$ cat config.mk
export PLATFORM = asap7
export DESIGN_NAME = pipe_flow_ctrl
export DESIGN_NICKNAME = d
export VERILOG_FILES = /design/src/rtl/pipe_flow_ctrl.sv
export SDC_FILE = /design/constraint.sdc
export NUM_CORES = 1
export LEC_CHECK = 0
export ABC_AREA = 0
export BUFFER_PORTS_ARGS = -buffer_cell BUFx2_ASAP7_75t_R
export CAP_MARGIN = 20
export CORE_MARGIN = 1.5
export CORE_UTILIZATION = 40
export CORNER = BC
export CTS_CLUSTER_DIAMETER = 30
export DETAILED_ROUTE_END_ITERATION = 12
export GPL_ROUTABILITY_DRIVEN = 0
export PLACE_DENSITY = 0.87
export SLEW_MARGIN = 20
export SYNTH_ARGS = -nofsm -noshare
export SYNTH_HDL_FRONTEND = slang
export SYNTH_SLANG_ARGS = --single-unit
$ cat constraint.sdc
# times in ps, capacitances in fF
create_clock -name clk -period 210 [get_ports clk]
set_input_delay 21 -clock clk [delete_from_list [all_inputs] [get_ports clk]]
set_output_delay 21 -clock clk [all_outputs]
set_load 2 [all_outputs]
$ cat src/rtl/pipe_flow_ctrl.sv
// Central pipeline hazard controller: per-stage WORK/STOP/REFRESH flow codes resolved by priority.
// Optional performance counters are enabled with `define FLOW_CTRL_PERF_EN.

`ifndef FLOW_WIDTH
`define FLOW_WIDTH 2
`endif
`ifndef FLOW_WORK
`define FLOW_WORK 2'b00
`endif
`ifndef FLOW_STOP
`define FLOW_STOP 2'b01
`endif
`ifndef FLOW_REFRESH
`define FLOW_REFRESH 2'b10
`endif
`ifndef REG_ADDR_WIDTH
`define REG_ADDR_WIDTH 5
`endif

module pipe_flow_ctrl #(
    parameter int unsigned LOAD_STALL_CYCLES = 1,
    parameter int unsigned TRAP_FLUSH_CYCLES = 2
) (
    input  logic                       clk,
    input  logic                       rst_n,
    input  logic                       ex_is_load_i,
    input  logic [`REG_ADDR_WIDTH-1:0] ex_rd_addr_i,
    input  logic [`REG_ADDR_WIDTH-1:0] id_rs1_addr_i,
    input  logic [`REG_ADDR_WIDTH-1:0] id_rs2_addr_i,
    input  logic                       id_rs1_used_i,
    input  logic                       id_rs2_used_i,
    input  logic                       ex_redirect_i,
    input  logic                       muldiv_start_i,
    input  logic                       muldiv_done_i,
    input  logic                       mem_busy_i,
    input  logic                       trap_i,
    output logic                       muldiv_kill_o,
    output logic [`FLOW_WIDTH-1:0]     flow_pc_o,
    output logic [`FLOW_WIDTH-1:0]     flow_if_id_o,
    output logic [`FLOW_WIDTH-1:0]     flow_id_ex_o,
    output logic [`FLOW_WIDTH-1:0]     flow_ex_mem_o,
    output logic [`FLOW_WIDTH-1:0]     flow_mem_wb_o,
    output logic [31:0]                perf_stall_o,
    output logic [31:0]                perf_flush_o
);

    typedef enum logic [1:0] {
        ST_RUN     = 2'd0,
        ST_LDSTALL = 2'd1,
        ST_MDWAIT  = 2'd2,
        ST_FLUSH   = 2'd3
    } state_e;

    localparam logic [`FLOW_WIDTH-1:0] W = `FLOW_WORK;
    localparam logic [`FLOW_WIDTH-1:0] S = `FLOW_STOP;
    localparam logic [`FLOW_WIDTH-1:0] R = `FLOW_REFRESH;

    localparam logic [2:0] LD_RELOAD   = 3'(LOAD_STALL_CYCLES - 1);
    localparam logic [2:0] TRAP_RELOAD = 3'(TRAP_FLUSH_CYCLES - 1);

    state_e     state_q, state_d;
    logic [2:0] cnt_q, cnt_d;
    logic       load_use;

    assign load_use = ex_is_load_i && (ex_rd_addr_i != '0) &&
                      ((id_rs1_used_i && (id_rs1_addr_i == ex_rd_addr_i)) ||
                       (id_rs2_used_i && (id_rs2_addr_i == ex_rd_addr_i)));

    // NOTE: state registers use non-blocking assignments so every flop samples pre-edge values.
    always_ff @(posedge clk or negedge rst_n) begin
        if (!rst_n) begin
            state_q <= ST_FLUSH;
            cnt_q   <= '0;
        end else begin
            state_q <= state_d;
            cnt_q   <= cnt_d;
        end
    end

    // NOTE: every output and next-state value gets a default first, so no path infers a latch.
    always_comb begin
        state_d       = state_q;
        cnt_d         = cnt_q;
        muldiv_kill_o = 1'b0;
        {flow_pc_o, flow_if_id_o, flow_id_ex_o, flow_ex_mem_o, flow_mem_wb_o} = {W, W, W, W, W};

        if (!rst_n) begin
            {flow_pc_o, flow_if_id_o, flow_id_ex_o, flow_ex_mem_o, flow_mem_wb_o} = {R, R, R, R, R};
        end else if (trap_i) begin
            {flow_pc_o, flow_if_id_o, flow_id_ex_o, flow_ex_mem_o, flow_mem_wb_o} = {W, R, R, R, W};
            muldiv_kill_o = (state_q == ST_MDWAIT) || muldiv_start_i;
            // The trap cycle itself is the first refresh cycle.
            if (TRAP_FLUSH_CYCLES > 1) begin
                state_d = ST_FLUSH;
                cnt_d   = TRAP_RELOAD;
            end else begin
                state_d = ST_RUN;
                cnt_d   = '0;
            end
        end else if (mem_busy_i) begin
            {flow_pc_o, flow_if_id_o, flow_id_ex_o, flow_ex_mem_o, flow_mem_wb_o} = {S, S, S, S, S};
        end else begin
            unique case (state_q)
                ST_RUN: begin
                    if (ex_redirect_i) begin
                        {flow_pc_o, flow_if_id_o, flow_id_ex_o, flow_ex_mem_o, flow_mem_wb_o} = {W, R, R, W, W};
                    end else if (muldiv_start_i) begin
                        if (!muldiv_done_i) begin
                            {flow_pc_o, flow_if_id_o, flow_id_ex_o, flow_ex_mem_o, flow_mem_wb_o} = {S, S, S, R, W};
                            state_d = ST_MDWAIT;
                        end
                    end else if (load_use) begin
                        {flow_pc_o, flow_if_id_o, flow_id_ex_o, flow_ex_mem_o, flow_mem_wb_o} = {S, S, R, W, W};
                        if (LOAD_STALL_CYCLES > 1) begin
                            state_d = ST_LDSTALL;
                            cnt_d   = LD_RELOAD;
                        end
                    end
                end
                ST_LDSTALL: begin
                    {flow_pc_o, flow_if_id_o, flow_id_ex_o, flow_ex_mem_o, flow_mem_wb_o} = {S, S, R, W, W};
                    if (cnt_q <= 3'd1) begin
                        state_d = ST_RUN;
                        cnt_d   = '0;
                    end else begin
                        cnt_d = cnt_q - 3'd1;
                    end
                end
                ST_MDWAIT: begin
                    if (muldiv_done_i) begin
                        state_d = ST_RUN;
                    end else begin
                        {flow_pc_o, flow_if_id_o, flow_id_ex_o, flow_ex_mem_o, flow_mem_wb_o} = {S, S, S, R, W};
                    end
                end
                ST_FLUSH: begin
                    {flow_pc_o, flow_if_id_o, flow_id_ex_o, flow_ex_mem_o, flow_mem_wb_o} = {W, R, R, R, W};
                    if (cnt_q <= 3'd1) begin
                        state_d = ST_RUN;
                        cnt_d   = '0;
                    end else begin
                        cnt_d = cnt_q - 3'd1;
                    end
                end
                default: begin
                    state_d = ST_RUN;
                    cnt_d   = '0;
                end
            endcase
        end
    end

`ifdef FLOW_CTRL_PERF_EN
    logic [31:0] stall_cnt_q, flush_cnt_q;

    always_ff @(posedge clk or negedge rst_n) begin
        if (!rst_n) begin
            stall_cnt_q <= '0;
            flush_cnt_q <= '0;
        end else begin
            if (flow_pc_o == S) stall_cnt_q <= stall_cnt_q + 32'd1;
            if (trap_i || (ex_redirect_i && !mem_busy_i)) flush_cnt_q <= flush_cnt_q + 32'd1;
        end
    end

    assign perf_stall_o = stall_cnt_q;
    assign perf_flush_o = flush_cnt_q;
`else
    assign perf_stall_o = 32'd0;
    assign perf_flush_o = 32'd0;
`endif

endmodule
==> results of run 1 <==
==> cells by family after synthesis <==
logic type                share of synthesized area (%)
AOI/OAI and AO/OA                                  17.5
and+or+nand+nor                                    17.2
DFF                                                13.1
buffers and inverters                              40.5
xor gates and xnor gates                           11.1
other                                             0.604
==> cell type report <==
| type | count | area share (%) |
|---|---|---|
| Multi-Input combinational cell | 59 | 40.3 |
| Inverter | 9 | 3.01 |
| Clock buffer | 4 | 1.77 |
| Timing Repair Buffer | 38 | 17.7 |
| Sequential cell | 5 | 11.5 |
| Tie cell | 69 | 18.3 |
| Tap cell | 42 | 7.43 |
==> path summary, 6_finish.rpt <==
path / to / slack [ps]
min in group clk: cnt_q[1] / 10
min: cnt_q[2] / 5
min reg2reg: cnt_q[2] / 40
max: flow_if_id_o[0] / 18
max reg2reg: cnt_q[0] / 52
max in group asynchronous: state_q[0] / 178
==> per-layer routing <==
layer / vias to the layer above / GRT usage, % / wire length, um / share of wire [%]
M1: 414 / - / - / -
M5: 0 / 4.88 / 66 / 19
M2: 472 / 7.75 / 94 / 27
M6: 0 / 0 / 0 / 0
M7: - / 0 / 0 / 0
M4: 70 / 4.08 / 50 / 14
M3: 116 / 8.72 / 137 / 39
==> state kept, by name (all words and copies together), names as in the netlist <==
register  flops
cnt_q         3
state_q       2
==> cell usage in the layout, fill, tap and decap left out, drive strengths merged <==
master / netlist / routed
TIELO: 1 / 64
BUF: 71 / 42
XNOR2: 10 / 10
INV: 9 / 9
AND3: 6 / 6
OA21: 6 / 6
AO21: 6 / 6
DFFASRHQN: 5 / 5
TIEHI: 1 / 5
NAND2: 4 / 4
OAI21: 4 / 4
AND2: 4 / 4
OR5: 3 / 3
AOI21: 3 / 3
AND4: 2 / 2
NOR2: 2 / 2
OAI22: 2 / 2
OR4: 2 / 2
AOI211: 1 / 1
NAND3: 1 / 1
OR3: 1 / 1
OR2: 1 / 1
OA211: 1 / 1
==> repair_timing <==
item,in CTS,in global routing
setup endpoints to repair,0,2
setup buffers,0,2
hold buffers,1,0
hold endpoints to repair,5,0
==> power by group through the flow <==
stage / Clock, mW / Combinational [mW] / Sequential (mW)
final: 0.0401 / 0.103 / 0.0356
after global routing: 0.0429 / 0.109 / 0.0360
after CTS: 0.0405 / 0.0922 / 0.0398
after detailed placement: 0 / 0.0917 / 0.0403
after global placement: 0 / 0.0915 / 0.0402
after floorplan: 0 / 0.108 / 0.0337
==> worst reg2reg max path, stage delays in order (launching register included) <==
cell,delay (ps)
DFFASRHQNx1,63
INVx2,17
AO21x1,19
AND2x2,18
NAND2x1,11
OA21x2,17
==> through the flow <==
step                worst slack [ps]  util, %  hold slack [ps]  area (um2)
floorplan                       52.0        -            -4.79        17.4
global placement                35.4     46.5             25.9        15.8
detailed placement              34.0     46.5             25.8        15.8
CTS                             3.88     47.6             5.71        16.2
global route                    11.6     48.5             6.18        16.5
finish                          18.5     48.5             5.40        16.5
==> flow_metrics.env, run 1 <==
export IMPL_status="completed"
export IMPL_numCtsBuffers=3
export IMPL_seq_area_um2=1.90
export IMPL_fin_skew_ps=1.62
export IMPL_slew_violations=0
export IMPL_synth_top_area_share_pct=33.7
export IMPL_r2r_cells=5
export IMPL_crit_type="flop to output pin"
export IMPL_cp_data_required_time_ps=189
export IMPL_fillers=215
export IMPL_synth_top_cells_by_count="BUFx2, XNOR2x2, AND3x1, AO21x1, OA21x2"
export IMPL_synthCells=146
export IMPL_start_kind="flop"
export IMPL_ios=100
export IMPL_wire_per_inst_um=1.54
export IMPL_p_switching_mw=0.0779
export IMPL_postRouteAntennaNets=0
export IMPL_hold_class="input port to asynchronous set/reset pin"
export IMPL_start_util_pct=42.6
export IMPL_clkPwrFrac_pct=22.4
export IMPL_synth_seq_cells=5
export IMPL_die_y_um=9.02
export IMPL_dr_total_vias=1072
export IMPL_die_x_um=9.02
export IMPL_finalCriticalPeriod_ps=192
export IMPL_fin_cells=226
export IMPL_cts_sinks=5
export IMPL_multi_input_area_um2=6.63
export IMPL_cts_tree="done"
export IMPL_cp_max_fo=9
export IMPL_cts_reportedPaths_clkPinSlew_ps=10
export IMPL_hold_viol_final=0
export IMPL_nets=210
export IMPL_yosysTopAreaCell="BUFx2"
export IMPL_async_flop_share_pct=100
export IMPL_synth_area_um2=14.5
export IMPL_maxCapViolCount=0
export IMPL_finalSetupViolations=0
export IMPL_overflow=0
export IMPL_ir_worst_vdd_mv=2.22
export IMPL_viasPerCell=4.74
export IMPL_cp_top_family="flip-flops"
export IMPL_insertedDiodeCount=0
export IMPL_firstDrtPassIters=2
export IMPL_fin_setup_tns_ps=0
export IMPL_combPwrFrac_pct=57.7
export IMPL_path_buf_inv=2
export IMPL_clockBufferDepth=2
export IMPL_slowest_stage="DFFASRHQNx1"
export IMPL_core_area_um2=34.0
export IMPL_cp_cell_sequence="INVx2 > OR5x1 > OAI22x1 > BUFx2"
export IMPL_synth_distinct_cells=27
export IMPL_grt_pass1_wl_um=506
export IMPL_drive_above_1_share_pct=37.0
export IMPL_critPathMaxStageDelay_ps=63
export IMPL_tightest_slew_ps=58.5
export IMPL_clock_latency_ps=27
export IMPL_yosysMostFrequentCell="BUFx2"
export IMPL_num_rows=21
export IMPL_rsz0062_at_grt="no"
export IMPL_grt_pass1_vias=1121
export IMPL_syn_to_final_growth_pct=13.7
export IMPL_synth_area_top_cells="BUFx2, DFFASRHQNx1, XNOR2x2, OA21x2, AND3x1"
export IMPL_dp_cells=219
export IMPL_fin_crit_sh_pct=91.2
export IMPL_fmax_mhz=5220
export IMPL_dieArea_um2=81.3
export IMPL_arrival_ps=171
export IMPL_drc=0
export IMPL_grt_use_total_pct=5.03
export IMPL_pwr_share_seq_pct=19.9
export IMPL_p_int_mw=0.101
export IMPL_cts_resized=0
export IMPL_h_tree_depth=1
export IMPL_critPathLaunch="state_q[0]"
export IMPL_io_buffers=35
export IMPL_wl_um=348
export IMPL_ys_warnings_count=1
export IMPL_reg2reg_from="state_q[0]"
export IMPL_root_buffer="BUFx2"
export IMPL_power_mw=0.179
export IMPL_critical_path_depth=4
export IMPL_p_sw_share_pct=43.5
export IMPL_end_kind="output pin"
export IMPL_hpwl_um=320
export IMPL_yosysSeqAreaShare_pct=13.1
export IMPL_synth_flop_cell="DFFASRHQNx1"
export IMPL_power_leakage_nw=7.83
export IMPL_p_per_area_nw_per_um2=10900
export IMPL_avgSynthCellArea_um2=0.0993
export IMPL_grt_max_degree=14
export IMPL_slew_headroom_pct=81.7
export IMPL_drtIter0Drc=24
(Power assumes the default switching activity.)
==> run 2: changes to the inputs <==
--- a/config.mk
+++ b/config.mk
@@ -8,13 +8,14 @@
 export ABC_AREA = 0
 export BUFFER_PORTS_ARGS = -buffer_cell BUFx2_ASAP7_75t_R
 export CAP_MARGIN = 20
+export CORE_ASPECT_RATIO = 0.5
 export CORE_MARGIN = 1.5
 export CORE_UTILIZATION = 40
 export CORNER = BC
 export CTS_CLUSTER_DIAMETER = 30
 export DETAILED_ROUTE_END_ITERATION = 12
 export GPL_ROUTABILITY_DRIVEN = 0
-export PLACE_DENSITY = 0.87
+export PLACE_DENSITY = 0.81
 export SLEW_MARGIN = 20
 export SYNTH_ARGS = -nofsm -noshare
 export SYNTH_HDL_FRONTEND = slang
==> flow_metrics.env, run 2 (synthesized netlist as in run 1, its figures left out) <==
export IMPL_grt_use_total_pct=5.13
export IMPL_fin_cells=215
export IMPL_fmax_mhz=5180
export IMPL_firstDrtPassIters=2
export IMPL_fin_setup_tns_ps=0
export IMPL_p_sw_share_pct=44.0
export IMPL_h_tree_depth=1
export IMPL_dp_cells=207
export IMPL_slowest_stage="DFFASRHQNx1"
export IMPL_fillers=195
export IMPL_hold_class="input port to asynchronous set/reset pin"
export IMPL_fin_skew_ps=0.986
export IMPL_tightest_slew_ps=59.9
export IMPL_critPathMaxStageDelay_ps=64
export IMPL_utilization_pct=47.0
export IMPL_cp_top_family="flip-flops"
export IMPL_p_switching_mw=0.0796
export IMPL_root_buffer="BUFx2"
export IMPL_grtUsagem3_pct=8.13
export IMPL_path_buf_inv=2
export IMPL_ir_worst_vdd_mv=2.26
export IMPL_final_common_cell="TIELOx1"
export IMPL_cp_cell_sequence="INVx2 > OR5x1 > OAI22x1 > BUFx2"
export IMPL_postRouteAntennaNets=0
export IMPL_hold_viol_final=0
export IMPL_largest_reg_flops=3
export IMPL_power_leakage_nw=7.83
export IMPL_wl_um=363
export IMPL_wire_per_inst_um=1.69
export IMPL_fin_hold_ws_ps=5.98
export IMPL_clkPwrFrac_pct=22.6
export IMPL_num_rows=15
export IMPL_cp_max_fo=9
export IMPL_arrival_ps=172
export IMPL_start_util_pct=42.2
export IMPL_p_int_mw=0.101
export IMPL_finalSetupViolations=0
export IMPL_clockBufferDepth=2
export IMPL_ios=100
export IMPL_grt_pass1_vias=1153
export IMPL_combPwrFrac_pct=57.7
export IMPL_drc=0
export IMPL_p_per_area_nw_per_um2=11200
export IMPL_overflow=0
export IMPL_core_area_um2=34.3
export IMPL_final_cell_area_um2=16.2
export IMPL_power_mw=0.181
export IMPL_final_cell_mix="TIELOx1, BUFx2, XNOR2x2"
export IMPL_hpwl_um=332
export IMPL_largest_registers="cnt_q: 3 flops, state_q: 2 flops"
export IMPL_die_y_um=7.26
export IMPL_cp_data_required_time_ps=189
export IMPL_die_x_um=11.5
export IMPL_clock_latency_ps=27
export IMPL_top_register="cnt_q"
export IMPL_cts_sinks=5
export IMPL_viasPerCell=5.19
export IMPL_m2_usage_pct=9.25
export IMPL_cts_tree="done"
export IMPL_grt_pass1_wl_um=547
export IMPL_fin_crit_sh_pct=91.9
export IMPL_dr_total_vias=1116
export IMPL_pwr_share_seq_pct=19.7
export IMPL_status="completed"
export IMPL_drtIter0Drc=2
export IMPL_cts_reportedPaths_clkPinSlew_ps=9
export IMPL_top_usage_layer="M2"
export IMPL_start_kind="flop"
export IMPL_grt_use_m4_pct=3.15
export IMPL_fin_ws_ps=17.1
export IMPL_dieArea_um2=83.5
export IMPL_grt_max_degree=14
export IMPL_detailedPlace_worstSlack_ps=35.0
export IMPL_seq_area_um2=1.90
export IMPL_nets=211
export IMPL_numCtsBuffers=3
export IMPL_io_buffers=35
export IMPL_syn_to_final_growth_pct=11.5
export IMPL_drive_above_1_share_pct=37.3
export IMPL_slew_violations=0
export IMPL_maxCapViolCount=0
export IMPL_rsz0062_at_grt="no"
export IMPL_end_kind="output pin"
export IMPL_placed_area_um2=15.5
export IMPL_crit_type="flop to output pin"
export IMPL_finalCriticalPeriod_ps=193
export IMPL_multi_input_area_um2=6.63
export IMPL_insertedDiodeCount=0
export IMPL_slew_headroom_pct=81.3
run 2: changes by cell type in the layout (fill, tap and decap cells not counted), sizes merged:
cell	before	now
BUF	42	43
run 2: final cells by class:
type,count,share of cell area [%]
clock buffers,4,1.81
inverters,9,3.07
multi-input cells,59,41.1
flip-flops and latches,5,11.7
well taps,30,5.42
tie cells,69,18.7
repair buffers,39,18.2
run 2: per-layer routing:
| layer | part of all wire (%) | routed length, um |
|---|---|---|
| M6 | 0 | 0 |
| M3 | 36 | 130 |
| M4 | 16 | 59 |
| M2 | 31 | 113 |
| M7 | 0 | 0 |
| M5 | 16 | 59 |
run 2: final timing paths:
check                      slack, ps              end  depth (start not counted)  startpoint
max reg2reg                       50         cnt_q[1]                          5  state_q[0]
max                               17  flow_if_id_o[0]                          4  state_q[0]
min                                6         cnt_q[2]                          2       rst_n
max in group asynchronous        178       state_q[1]                          2       rst_n
min in group clk                   9         cnt_q[1]                          2  mem_busy_i
min reg2reg                       40         cnt_q[2]                          1    cnt_q[2]
run 2: worst register-to-register path, delay by kind of cell (launching register included):
family	cells	stage delay (ps)
flops	1	64
simple gates	1	18
buf+inv	1	17
compound gates	3	45
run 2: power groups by stage:
stage | Clock, mW | Sequential [mW] | Combinational [mW]
floorplan | 0 | 0.0337 | 0.108
CTS | 0.0408 | 0.0398 | 0.0925
global placement | 0 | 0.0401 | 0.0911
global route | 0.0423 | 0.0360 | 0.110
finish | 0.0409 | 0.0357 | 0.104
detailed placement | 0 | 0.0403 | 0.0919
run 2: what timing repair did:
| action | in CTS | in global routing |
|---|---|---|
| setup buffers | 0 | 3 |
| setup endpoints to repair | 0 | 2 |
| hold buffers | 1 | 0 |
| gates resized for setup | 0 | 0 |
| endpoints found under the hold margin | 5 | 0 |
==> run 3: changes to the inputs <==
--- a/config.mk
+++ b/config.mk
@@ -15,7 +15,7 @@
 export CTS_CLUSTER_DIAMETER = 30
 export DETAILED_ROUTE_END_ITERATION = 12
 export GPL_ROUTABILITY_DRIVEN = 0
-export PLACE_DENSITY = 0.81
+export PLACE_DENSITY = 0.83
 export SLEW_MARGIN = 20
 export SYNTH_ARGS = -nofsm -noshare
 export SYNTH_HDL_FRONTEND = slang
==> flow_metrics.env, run 3 (synthesized netlist as in run 1, its figures left out) <==
export IMPL_insertedDiodeCount=0
export IMPL_arrival_ps=172
export IMPL_wire_per_inst_um=1.65
export IMPL_path_buf_inv=2
export IMPL_fin_skew_ps=1.26
export IMPL_syn_to_final_growth_pct=10.9
export IMPL_die_y_um=7.26
export IMPL_wl_um=353
export IMPL_root_buffer="BUFx2"
export IMPL_h_tree_depth=1
export IMPL_core_area_um2=34.3
export IMPL_cp_data_required_time_ps=189
export IMPL_hold_viol_final=0
export IMPL_cp_top_family="flip-flops"
export IMPL_grt_max_degree=14
export IMPL_cts_reportedPaths_clkPinSlew_ps=9
export IMPL_critPathMaxStageDelay_ps=64
export IMPL_cts_sinks=5
export IMPL_fmax_mhz=5190
export IMPL_clock_latency_ps=26
export IMPL_final_common_cell="TIELOx1"
export IMPL_end_kind="output pin"
export IMPL_start_util_pct=42.2
export IMPL_viasPerCell=5.13
export IMPL_dr_total_vias=1098
export IMPL_power_leakage_nw=7.77
export IMPL_start_kind="flop"
export IMPL_slowest_stage="DFFASRHQNx1"
export IMPL_finalCriticalPeriod_ps=193
export IMPL_critPathLaunch="state_q[0]"
export IMPL_postRouteAntennaNets=0
export IMPL_rsz0062_at_grt="no"
export IMPL_slew_headroom_pct=81.2
export IMPL_num_rows=15
export IMPL_cts_tree="done"
export IMPL_hold_class="input port to asynchronous set/reset pin"
export IMPL_drc=0
export IMPL_numCtsBuffers=3
export IMPL_placed_area_um2=15.5
export IMPL_slew_violations=0
export IMPL_cp_max_fo=9
export IMPL_io_buffers=35
export IMPL_maxCapViolCount=0
export IMPL_nets=210
export IMPL_drive_above_1_share_pct=37.0
export IMPL_drtIter0Drc=6
export IMPL_hpwl_um=326
export IMPL_fin_setup_tns_ps=0
export IMPL_status="completed"
export IMPL_dieArea_um2=83.5
export IMPL_grt_pass1_vias=1140
export IMPL_top_register="cnt_q"
export IMPL_crit_type="flop to output pin"
export IMPL_firstDrtPassIters=2
export IMPL_clockBufferDepth=2
export IMPL_p_per_area_nw_per_um2=11100
export IMPL_ir_worst_vdd_mv=2.69
export IMPL_grt_use_total_pct=4.88
export IMPL_grt_pass1_wl_um=521
export IMPL_final_cell_mix="TIELOx1, BUFx2, XNOR2x2"
export IMPL_tightest_slew_ps=60.1
export IMPL_cp_cell_sequence="INVx2 > OR5x1 > OAI22x1 > BUFx2"
export IMPL_die_x_um=11.5
export IMPL_fin_crit_sh_pct=91.8
export IMPL_final_cell_area_um2=16.1
export IMPL_largest_registers="cnt_q: 3 flops, state_q: 2 flops"
export IMPL_reg2reg_from="state_q[0]"
export IMPL_finalSetupViolations=0
export IMPL_overflow=0
export IMPL_largest_reg_flops=3
export IMPL_ios=100
## run 3: changes by cell type in the layout (fill, tap and decap cells not counted)
| cell | change |
|---|---|
| BUFx3 | -1 |
## run 3: power breakdown
part           total, mW  internal (mW)  switching, mW
Clock             0.0400         0.0249         0.0151
Sequential        0.0358         0.0313        0.00447
Combinational      0.103         0.0438         0.0588
Total              0.178          0.100         0.0784
## run 3: path summary, 6_finish.rpt
check                           slack (ps)  cells past startpoint              end
worst min register to register          40                      1         cnt_q[2]
worst min-delay path                     7                      2         cnt_q[2]
worst max register to register          51                      5         cnt_q[0]
min in group clk                        10                      2         cnt_q[1]
worst max-delay path                    17                      4  flow_if_id_o[0]
max in group asynchronous              177                      2       state_q[0]
## run 3: layout make-up
type / count / area, um2
Tie cell: 69 / 3.02
Inverter: 9 / 0.496
Tap cell: 30 / 0.875
Sequential cell: 5 / 1.90
Timing Repair Buffer: 38 / 2.86
Clock buffer: 4 / 0.292
Fill cell: 202 / 18.3
Multi-Input combinational cell: 59 / 6.63
## run 3: per-stage QoR
| step | util (%) | worst slack, ps | hold WS, ps | cells | total power, mW |
|---|---|---|---|---|---|
| floorplan | - | 52.0 | -4.79 | 213 | 0.141 |
| global placement | 45.1 | 35.6 | 26.0 | 207 | 0.131 |
| detailed placement | 45.1 | 34.8 | 25.9 | 207 | 0.132 |
| CTS | 46.1 | 5.35 | 5.58 | 212 | 0.173 |
| global route | 46.8 | 10.3 | 6.36 | 214 | 0.186 |
| finish | 46.8 | 17.2 | 6.65 | 214 | 0.178 |
## run 3: what timing repair did
item | in CTS | in global routing
setup buffers | 0 | 2
setup endpoints to repair | 0 | 2
resized for setup | 0 | 0
hold buffers | 1 | 0
hold endpoints to repair | 5 | 0
## run 3: metal layers
layer | wire, um | vias to the layer above | track usage (%)
M6 | 0 | 0 | 0
M1 | - | 414 | -
M7 | 0 | - | 0
M4 | 60 | 50 | 3.86
M5 | 57 | 0 | 5.11
M2 | 108 | 510 | 8.38
M3 | 127 | 124 | 7.46
